--- src/rtl/axis_result_sink_pkg.sv ---
// Shared definitions for the filter-subsystem stream blocks: capture FSM encoding
// and a saturating absolute-value helper.
package axis_result_sink_pkg;

    typedef enum logic [1:0] {
        ST_IDLE    = 2'd0,
        ST_CAPTURE = 2'd1,
        ST_DONE    = 2'd2
    } cap_state_e;

    localparam int unsigned ABS_MAX_W = 64;

    // |x| for a w-bit signed value sign-extended to ABS_MAX_W; the most negative code
    // saturates to the largest positive w-bit value.
    function automatic logic [ABS_MAX_W-1:0] sat_abs(input logic signed [ABS_MAX_W-1:0] x,
                                                     input int unsigned w);
        logic [ABS_MAX_W-1:0] mag;
        logic [ABS_MAX_W-1:0] lim;
        lim = (ABS_MAX_W'(1) << (w - 1)) - ABS_MAX_W'(1);
        mag = x[ABS_MAX_W-1] ? ABS_MAX_W'(-x) : ABS_MAX_W'(x);
        return (mag > lim) ? lim : mag;
    endfunction

endpackage

--- src/rtl/axis_result_sink_if.sv ---
// AXI4-Stream data channel carrying signed result samples.
interface axis_result_sink_if #(
    parameter int unsigned DATA_W = 32
);
    logic              valid;
    logic [DATA_W-1:0] data;
    logic              ready;

    modport master (output valid, output data, input ready);
    modport slave  (input valid, input data, output ready);
endinterface

--- src/rtl/axis_sync_fifo.sv ---
// Single-clock FIFO with registered read port; a write is refused when full even if
// a pop happens in the same cycle.
module axis_sync_fifo #(
    parameter  int unsigned DATA_W = 32,
    parameter  int unsigned DEPTH  = 16,
    localparam int unsigned ADDR_W = $clog2(DEPTH)
) (
    input  logic              clk,
    input  logic              rst_n,
    input  logic              wr_en,
    input  logic [DATA_W-1:0] wr_data,
    input  logic              rd_en,
    output logic [DATA_W-1:0] rd_data,
    output logic              rd_valid,
    output logic [ADDR_W:0]   count,
    output logic              full_c
);

    logic [DATA_W-1:0] mem [DEPTH];
    logic [ADDR_W-1:0] wr_ptr_q, wr_ptr_d;
    logic [ADDR_W-1:0] rd_ptr_q, rd_ptr_d;
    logic [ADDR_W:0]   count_q, count_d;
    logic [DATA_W-1:0] rd_data_q, rd_data_d;
    logic              rd_valid_q, rd_valid_d;
    logic              push, pop;

    assign full_c = (count_q == (ADDR_W+1)'(DEPTH));
    assign push   = wr_en && !full_c;
    assign pop    = rd_en && (count_q != '0);

    // Pointer, occupancy and read-port next state; pointers wrap by natural overflow.
    always_comb begin
        wr_ptr_d   = wr_ptr_q;
        rd_ptr_d   = rd_ptr_q;
        count_d    = count_q;
        rd_data_d  = rd_data_q;
        rd_valid_d = 1'b0;
        if (push) begin
            wr_ptr_d = wr_ptr_q + ADDR_W'(1);
        end
        if (pop) begin
            rd_ptr_d   = rd_ptr_q + ADDR_W'(1);
            rd_data_d  = mem[rd_ptr_q];
            rd_valid_d = 1'b1;
        end
        case ({push, pop})
            2'b10:   count_d = count_q + (ADDR_W+1)'(1);
            2'b01:   count_d = count_q - (ADDR_W+1)'(1);
            default: count_d = count_q;
        endcase
    end

    always_ff @(posedge clk) begin
        if (push) begin
            mem[wr_ptr_q] <= wr_data;
        end
    end

    always_ff @(posedge clk or negedge rst_n) begin
        if (!rst_n) begin
            wr_ptr_q   <= '0;
            rd_ptr_q   <= '0;
            count_q    <= '0;
            rd_data_q  <= '0;
            rd_valid_q <= 1'b0;
        end else begin
            wr_ptr_q   <= wr_ptr_d;
            rd_ptr_q   <= rd_ptr_d;
            count_q    <= count_d;
            rd_data_q  <= rd_data_d;
            rd_valid_q <= rd_valid_d;
        end
    end

    assign rd_data  = rd_data_q;
    assign rd_valid = rd_valid_q;
    assign count    = count_q;

endmodule

--- src/rtl/axis_result_sink.sv ---
// Terminates the FIR output stream: captures capture_len samples per start into a FIFO,
// tracks the peak magnitude and exposes the buffered samples on a simple read port.
module axis_result_sink
    import axis_result_sink_pkg::*;
#(
    parameter  int unsigned DATA_W = 32,
    parameter  int unsigned DEPTH  = 16,
    parameter  int unsigned LEN_W  = 16,
    localparam int unsigned ADDR_W = $clog2(DEPTH)
) (
    input  logic                axi_clk,
    input  logic                axi_reset_n,
    input  logic                start,
    input  logic [LEN_W-1:0]    capture_len,
    axis_result_sink_if.slave   s_axis,
    input  logic                rd_en,
    output logic [DATA_W-1:0]   rd_data,
    output logic                rd_valid,
    output logic [ADDR_W:0]     fifo_count,
    output logic                busy,
    output logic                done,
    output logic [DATA_W-1:0]   peak_abs
);

    cap_state_e        state_q, state_d;
    logic [LEN_W-1:0]  remaining_q, remaining_d;
    logic [DATA_W-1:0] peak_q, peak_d;
    logic              busy_q, done_q;
    logic              full_c;
    logic              ready_c;
    logic              accept_c;
    logic [DATA_W-1:0] abs_c;

    // Ready depends on registered state only, never on valid.
    assign ready_c      = (state_q == ST_CAPTURE) && !full_c;
    assign s_axis.ready = ready_c;
    assign accept_c     = s_axis.valid && ready_c;
    assign abs_c        = DATA_W'(sat_abs(ABS_MAX_W'(signed'(s_axis.data)), DATA_W));

    axis_sync_fifo #(
        .DATA_W (DATA_W),
        .DEPTH  (DEPTH)
    ) u_fifo (
        .clk      (axi_clk),
        .rst_n    (axi_reset_n),
        .wr_en    (accept_c),
        .wr_data  (s_axis.data),
        .rd_en    (rd_en),
        .rd_data  (rd_data),
        .rd_valid (rd_valid),
        .count    (fifo_count),
        .full_c   (full_c)
    );

    // Capture FSM, remaining counter and peak tracker next state.
    always_comb begin
        state_d     = state_q;
        remaining_d = remaining_q;
        peak_d      = peak_q;
        case (state_q)
            ST_IDLE, ST_DONE: begin
                if (start) begin
                    peak_d = '0;
                    if (capture_len != '0) begin
                        state_d     = ST_CAPTURE;
                        remaining_d = capture_len;
                    end else begin
                        state_d = ST_DONE;
                    end
                end
            end
            ST_CAPTURE: begin
                if (accept_c) begin
                    remaining_d = remaining_q - LEN_W'(1);
                    if (abs_c > peak_q) begin
                        peak_d = abs_c;
                    end
                    if (remaining_q == LEN_W'(1)) begin
                        state_d = ST_DONE;
                    end
                end
            end
            default: state_d = ST_IDLE;
        endcase
    end

    always_ff @(posedge axi_clk or negedge axi_reset_n) begin
        if (!axi_reset_n) begin
            state_q     <= ST_IDLE;
            remaining_q <= '0;
            peak_q      <= '0;
            busy_q      <= 1'b0;
            done_q      <= 1'b0;
        end else begin
            state_q     <= state_d;
            remaining_q <= remaining_d;
            peak_q      <= peak_d;
            busy_q      <= (state_d == ST_CAPTURE);
            done_q      <= (state_d == ST_DONE);
        end
    end

    assign busy     = busy_q;
    assign done     = done_q;
    assign peak_abs = peak_q;

endmodule

--- src/flat_wrapper.sv ---
// flat-port wrapper written by rule: the top's interface ports become plain ports
module axis_result_sink_flat import axis_result_sink_pkg::*;
#(
    parameter  int unsigned DATA_W = 32,
    parameter  int unsigned DEPTH  = 16,
    parameter  int unsigned LEN_W  = 16,
    localparam int unsigned ADDR_W = $clog2(DEPTH)
)
  (axi_clk, axi_reset_n, start, capture_len, rd_en, rd_data, rd_valid, fifo_count, busy, done, peak_abs, s_axis_valid, s_axis_data, s_axis_ready);
  axis_result_sink_if #(.DATA_W(DATA_W)) s_axis_i ();
  input  logic axi_clk;
  input  logic axi_reset_n;
  input  logic start;
  input  logic [LEN_W-1:0] capture_len;
  input  logic rd_en;
  output logic [DATA_W-1:0] rd_data;
  output logic rd_valid;
  output logic [ADDR_W:0] fifo_count;
  output logic busy;
  output logic done;
  output logic [DATA_W-1:0] peak_abs;
  input wire logic [$bits(s_axis_i.valid)-1:0] s_axis_valid;
  input wire logic [$bits(s_axis_i.data)-1:0] s_axis_data;
  output wire logic [$bits(s_axis_i.ready)-1:0] s_axis_ready;
  assign s_axis_i.valid = s_axis_valid;
  assign s_axis_i.data = s_axis_data;
  assign s_axis_ready = s_axis_i.ready;
  axis_result_sink #(.DATA_W(DATA_W), .DEPTH(DEPTH), .LEN_W(LEN_W)) u_core (.axi_clk(axi_clk), .axi_reset_n(axi_reset_n), .start(start), .capture_len(capture_len), .s_axis(s_axis_i), .rd_en(rd_en), .rd_data(rd_data), .rd_valid(rd_valid), .fifo_count(fifo_count), .busy(busy), .done(done), .peak_abs(peak_abs));
endmodule
--- config.mk ---
export PLATFORM = asap7
export DESIGN_NAME = axis_result_sink_flat
export DESIGN_NICKNAME = d
export VERILOG_FILES = /design/src/rtl/axis_result_sink_pkg.sv /design/src/rtl/axis_result_sink_if.sv /design/src/rtl/axis_sync_fifo.sv /design/src/rtl/axis_result_sink.sv /design/src/flat_wrapper.sv
export SDC_FILE = /design/constraint.sdc
export NUM_CORES = 1
export LEC_CHECK = 0
export ABC_AREA = 1
export BUFFER_PORTS_ARGS = -buffer_cell BUFx2_ASAP7_75t_R
export CORE_MARGIN = 2
export CORE_UTILIZATION = 65
export CORNER = WC
export CTS_BUF_LIST = BUFx16f_ASAP7_75t_R
export DETAILED_ROUTE_END_ITERATION = 16
export HOLD_SLACK_MARGIN = 6.0
export PLACE_DENSITY = 0.85
export SLEW_MARGIN = 40
export SYNTH_ARGS = -nofsm -noshare
export SYNTH_HDL_FRONTEND = slang
export SYNTH_SLANG_ARGS = --single-unit
--- constraint.sdc ---
# times in ps, capacitances in fF
create_clock -name axi_clk -period 1460 [get_ports axi_clk]
set_input_delay 292 -clock axi_clk [delete_from_list [all_inputs] [get_ports axi_clk]]
set_output_delay 292 -clock axi_clk [all_outputs]
set_load 1 [all_outputs]
==> qor.yml, run 1 <==
syn2layout_area_growth_pct: 7.665
first_pass_iters: 4
die-area_um2: 911.8
ff2ff_setup_slack_ps: 484
synth.distinct_cells: 41
clock_path_buffers: 3
drt.antenna.violating_nets: 0
overflow: 0
yosysTopAreaCellShare_pct: 33.47
fin_crit_ps: 1089
crit_path_end_kind: "flop"
wl_m3_um: 5063
syn_avg_cell_area_um2: 0.1316
synth_seq_cells: 607
wl_per_cell_um: 2.684
place_inst: 3666
startpoint_type: "input pin"
die_h_um: 30.20
path_clk_slew_ps: 26
core_area_um2: 677.4
layout.nets: 3533
postCtsSetupRepairBufs: 0
wl_m4_um: 1558
worst_ep_arrival_time_ps: 1166
fmax_mhz: 918.4
htreeDepth: 1
placementRows: 96
io_pins: 126
cts_sinks: 607
grt_max_degree: 83
wl_m2_um: 3237
root_buffer: "BUFx16f"
drv_slew: 0
cts_resized: 0
cp_max_fo: 21
antennaDiodeCount: 0
grt_first_pass_wirelength_um: 15260
ir_drop_v: 0.001770
vias: 30908
yosysWarningCount: 1
final_common_cell: "AO21x1"
yosysSeqAreaShare_pct: 41.54
hold_start: "u_core.u_fifo.rd_data[17]"
cap_violations: 0
fin_cells: 3743
rsz0062_at_grt: "no"
cp.required_ps: 1537
port_buffers: 124
hpwl_um: 6825
clkLatencyLatePin_ps: 121
p_leak_nw: 5298
grt_pass1_vias: 27983
tightest_slew_ps: 189.1
dr.first_iter.drc_count: 798
hold_class: "reg2reg"
status: "complete, no violations"
gp_congestion: 0.5962
via_per_inst: 8.258
drive_above_1_share_pct: 18.96
synthTopCellsByArea: "DFFHQNx1, AO21x1, NOR2x1"
grt_usage_pct: 12.87
cts_hold_buf: 0
power_density_nw_per_um2: 4504
die_x_um: 30.20
start_util_pct: 65.84
cts_buffers: 31
min_period_over_period_pct: 74.58
reg2reg_from: "u_core.done"
setup_viol: 0
maxSlewHeadroom_pct: 40.91
route.detailed.drc: 0
finalWirelength_um: 10050
startpoint: "s_axis_data[0]"
cts_tree: "built"
hold_violations: 0
synth.largest_area_cell: "DFFHQNx1"
syn_area_um2: 446.1
final_cell_mix: "AO21x1, NOR2x1, DFFHQNx1"
skew_ps: 16.07
fin_setup_tns_ps: 0
syn_inst: 3389
worstSetupPathType: "in2reg"
[sequential cells by signal (all words and copies together) (netlist names)]
signal,cells
u_core.u_fifo.rd_ptr_q,4
u_core.u_fifo.count,5
u_core.u_fifo.rd_valid,1
u_core.remaining_q,16
u_core.done,1
u_core.u_fifo.mem,512
u_core.state_q,1
u_core.u_fifo.rd_data,32
u_core.peak_abs,31
u_core.u_fifo.wr_ptr_q,4
[where the power goes]
| part | switching, W | internal (W) |
|---|---|---|
| logic | 0.000470 | 0.000534 |
| clock network | 0.000135 | 0.000126 |
| registers | 0.000142 | 0.000750 |
[Yosys cell counts (all sizes together)]
| master | instances |
|---|---|
| DFFHQN | 512 |
| OAI21 | 110 |
| XNOR2 | 10 |
| TIEHI | 1 |
| FA | 2 |
| BUF | 288 |
| DFFASRHQN | 95 |
| AND4 | 3 |
| OAI22 | 5 |
| AND3 | 17 |
| INV | 241 |
| AO32 | 2 |
| AOI22 | 4 |
| NAND3 | 48 |
| OA211 | 67 |
| OR3 | 41 |
| MAJ | 2 |
| OA21 | 109 |
| OR2 | 3 |
| AOI221 | 46 |
| TIELO | 1 |
| AND2 | 52 |
| NOR2 | 641 |
| XOR2 | 23 |
| AO22 | 2 |
| AO221 | 33 |
| NOR3 | 14 |
| OR4 | 4 |
| AOI21 | 40 |
| AND5 | 4 |
| OA22 | 2 |
| NAND2 | 131 |
| AO21 | 836 |
[path summary, 6_finish.rpt]
| kind | depth (start not counted) | end |
|---|---|---|
| worst max-delay path | 23 | u_core.peak_abs[3] |
| worst min-delay path | 1 | u_core.u_fifo.rd_data[17] |
| worst max register to register | 14 | u_core.u_fifo.mem[1][18] |
| worst min register to register | 1 | u_core.u_fifo.rd_data[17] |
| max in group asynchronous | 5 | u_core.u_fifo.rd_data[6] |
| min in group asynchronous | 1 | u_core.peak_abs[23] |
[layer usage]
| layer | up-vias | global-route usage, % | part of all wire (%) |
|---|---|---|---|
| M7 | - | 0.04303 | 0.030 |
| M6 | 2 | 0 | 0 |
| M5 | 2 | 1.743 | 1.8 |
| M4 | 185 | 3.049 | 16 |
| M3 | 2509 | 27.59 | 50 |
| M2 | 16859 | 29.92 | 32 |
| M1 | 11351 | - | - |
[worst max-delay path, stage by stage]
cell	delay (ps)
BUFx2	72
NOR2x2	67
NAND2x2	32
NOR2x2	34
NAND2x2	45
NOR2x2	32
NAND2x2	52
BUFx6f	53
OAI21x1	22
NOR2x1	37
NOR2x1	26
NOR2x1	32
NAND2x1	20
NOR2x1	35
NAND2x2	27
NOR2x1	29
AOI21x1	21
OAI21x1	33
BUFx3	51
BUFx3	39
BUFx3	55
NAND3x2	24
NAND2x2	19
[area by class of cell]
type,instances,area (µm²)
clock buffers,33,10.59
clock inverters,24,1.939
fillers,3100,197.2
inverters,241,10.91
multi-input cells,2251,227.5
flip-flops and latches,607,185.3
well taps,241,7.028
tie cells,96,4.199
repair buffers,250,32.81
[stage by stage]
step	setup WS (ps)	cell area (µm²)	hold slack, ps	power [W]	utilization (%)
after floorplan	507.1	450.2	79.07	0.001717	-
after global placement	213.7	448.4	82.21	0.001829	66.19
after detailed placement	267.6	463.4	82.21	0.001877	68.40
after CTS	386.6	475.9	83.35	0.002130	70.25
after global routing	348.1	480.3	84.97	0.002225	70.89
final	371.1	480.3	82.00	0.002163	70.89
[cells by family (layout without fill, tap and decap cells)]
family | count (synthesis) | after routing | synth area share (%)
compound gates | 1256 | 1256 | 28.22
simple gates | 958 | 958 | 21.44
flops | 607 | 607 | 41.54
buf+inv | 529 | 548 | 7.439
xor+xnor | 33 | 33 | 1.187
fa+ha+maj | 4 | 4 | 0.1504
other cells | 2 | 96 | 0.01961
No activity file was read; power rests on OpenSTA's default activity.
==> run 2, diff against run 1 <==
- CORE_UTILIZATION: 65 -> 62
- PLACE_DENSITY: 0.85 -> 0.82
- clock period: 1460 -> 1120 ps (I/O delays scaled with it)
==> qor.yml, run 2 (synthesis results as in run 1) <==
status: "complete, no violations"
fin_setup_tns_ps: 0  # unchanged
overflow: 0  # unchanged
cts_tree: "built"
cts_buffers: 34  # +9.7%
r2r_cells: 13  # -1
vias: 30754  # -0.50%
route.detailed.drc: 0  # unchanged
cts_sinks: 607  # unchanged
final_common_cell: "AO21x1"
min_period_over_period_pct: 86.03
cap_violations: 0  # unchanged
cts_hold_buf: 0  # unchanged
r2r_end: "u_core.u_fifo.mem[0][21]"
stdcell_area_um2: 478.6  # -0.34%
antennaDiodeCount: 0  # unchanged
placed_area_um2: 459.7  # -0.79%
tightest_slew_ps: 192.8  # +3.687 ps
grt_max_degree: 67  # -19%
path_cells: "BUFx2 -> NOR2x1 -> NAND2x2 -> NOR2x2 -> NAND2x2 -> NOR2x2 -> NAND2x2 -> BUFx3 -> NAND2x1 -> NAND2x1 -> NAND2x1 -> NOR2x1 -> NAND2x1 -> NOR2x1 -> AND2x2 -> AOI21x1 -> OAI21x1 -> BUFx5 -> NAND3x2 -> NAND2x2"
cp_slowest_stage_delay_ps: 84  # +12 ps
hold_class: "reg2reg"
dr.first_iter.drc_count: 875  # +9.6%
final_cell_mix: "AO21x1, NOR2x1, DFFHQNx1"
setup_viol: 0  # unchanged
finalWirelength_um: 10070  # +0.21%
largest_register_ffs: 512  # unchanged
hold_end: "u_core.u_fifo.rd_data[28]"
drv_slew: 0  # unchanged
hold_depth: 1  # unchanged
utilization_pct: 67.67  # -3.2 points
via_per_inst: 8.186  # -0.87%
htreeDepth: 2  # +1
clock_path_buffers: 3  # unchanged
drt.antenna.violating_nets: 0  # unchanged
path_clk_slew_ps: 25  # about the same
grt_usage_pct: 12.23  # -0.64 points
syn2layout_area_growth_pct: 7.302
die-area_um2: 950.0  # +4.2%
drive_above_1_share_pct: 19.23  # +0.26 points
hold_violations: 0  # unchanged
fin_crit_ps: 963.5
core_area_um2: 707.3  # +4.4%
cp_max_fo: 19  # -9.5%
root_buffer: "BUFx16f"
multi_input_area_um2: 227.5  # unchanged
gp_congestion: 0.6077  # +1.9%
port_buffers: 124  # unchanged
reg2reg_from: "u_core.done"
crit_path_end_kind: "flop"
skew_ps: 11.33  # -4.739 ps
die_h_um: 30.82  # +2.1%
hold_start: "u_core.u_fifo.rd_data[28]"
layout.nets: 3540  # +0.20%
first_pass_iters: 4  # unchanged
rsz0062_at_grt: "no"
regArea_um2: 185.3  # unchanged
power_density_nw_per_um2: 5910  # +31%
critPathSlowestCell: "BUFx5"
io_pins: 126  # unchanged
cp.required_ps: 1189  # -348 ps
grt_first_pass_wirelength_um: 15360  # +0.62%
start_util_pct: 63.07  # -2.8 points
placementRows: 98  # +2.1%
worst_ep_arrival_time_ps: 1033  # -133 ps
maxSlewHeadroom_pct: 39.76  # -1.2 points
cts_resized: 0  # unchanged
whs_ps: 81.62  # -0.3806 ps
hpwl_um: 6639  # -2.7%
clkLatencyLatePin_ps: 108  # -13 ps
largest-register: "u_core.u_fifo.mem"
die_x_um: 30.82  # +2.1%
final.fill_count: 3328  # +7.4%
worstSetupPathType: "in2reg"
p_leak_nw: 5155  # -2.7%
ir_drop_v: 0.002377  # +34%
startpoint_type: "input pin"
postCtsSetupRepairBufs: 0  # unchanged
wl_per_cell_um: 2.680  # -0.16%
grt_pass1_vias: 28122  # +0.50%
ff2ff_setup_slack_ps: 259  # -226 ps
fmax_mhz: 1038
run 2: metal layers:
metal	track usage (%)	wire, µm	up-vias
M7	0	0	-
M6	0	11	0
M5	1.463	163	6
M4	2.947	1408	183
M3	26.43	5124	2328
M2	28.30	3361	16865
M1	-	-	11372
run 2: worst max-delay path by stage:
stage / start / endpoint / slack (ps) / cells past startpoint
5_1_grt: s_axis_data[20] / u_core.peak_abs[23] / 123 / 20
2_1_floorplan: s_axis_data[17] / u_core.peak_abs[7] / 235 / 19
4_1_cts: s_axis_data[20] / u_core.peak_abs[23] / 176 / 20
6_report: s_axis_data[20] / u_core.peak_abs[20] / 157 / 20
3_3_place_gp: s_axis_data[20] / u_core.peak_abs[22] / 81 / 20
3_5_place_dp: s_axis_data[20] / u_core.peak_abs[23] / 63 / 20
run 2: final cells by class:
type	count	area share (%)
flip-flops and latches	607	38.72
clock buffers	40	2.681
multi-input cells	2251	47.53
tie cells	96	0.8773
well taps	246	1.499
inverters	241	2.276
repair buffers	254	6.062
clock inverters	22	0.3625
run 2: where the power goes:
part	total [W]	internal, W	leakage, nW	switching (W)
logic	0.00128	0.000675	3010	0.000607
clock network	0.000380	0.000199	309	0.000181
registers	0.00116	0.000978	1830	0.000183
run 2: worst max-delay path, delay by kind of cell:
family | cells | cell delay, ps
AND/OR/NAND/NOR | 15 | 509
AO/OA/AOI/OAI | 2 | 41
buffers and inverters | 3 | 227
run 2: metrics by stage:
stage	power [W]	cells	worst slack, ps
global route	0.002914	3757	122.9
detailed placement	0.002430	3678	63.30
finish	0.002829	3757	156.5
CTS	0.002801	3740	175.8
global placement	0.002380	3643	81.05
floorplan	0.002237	3483	235.1
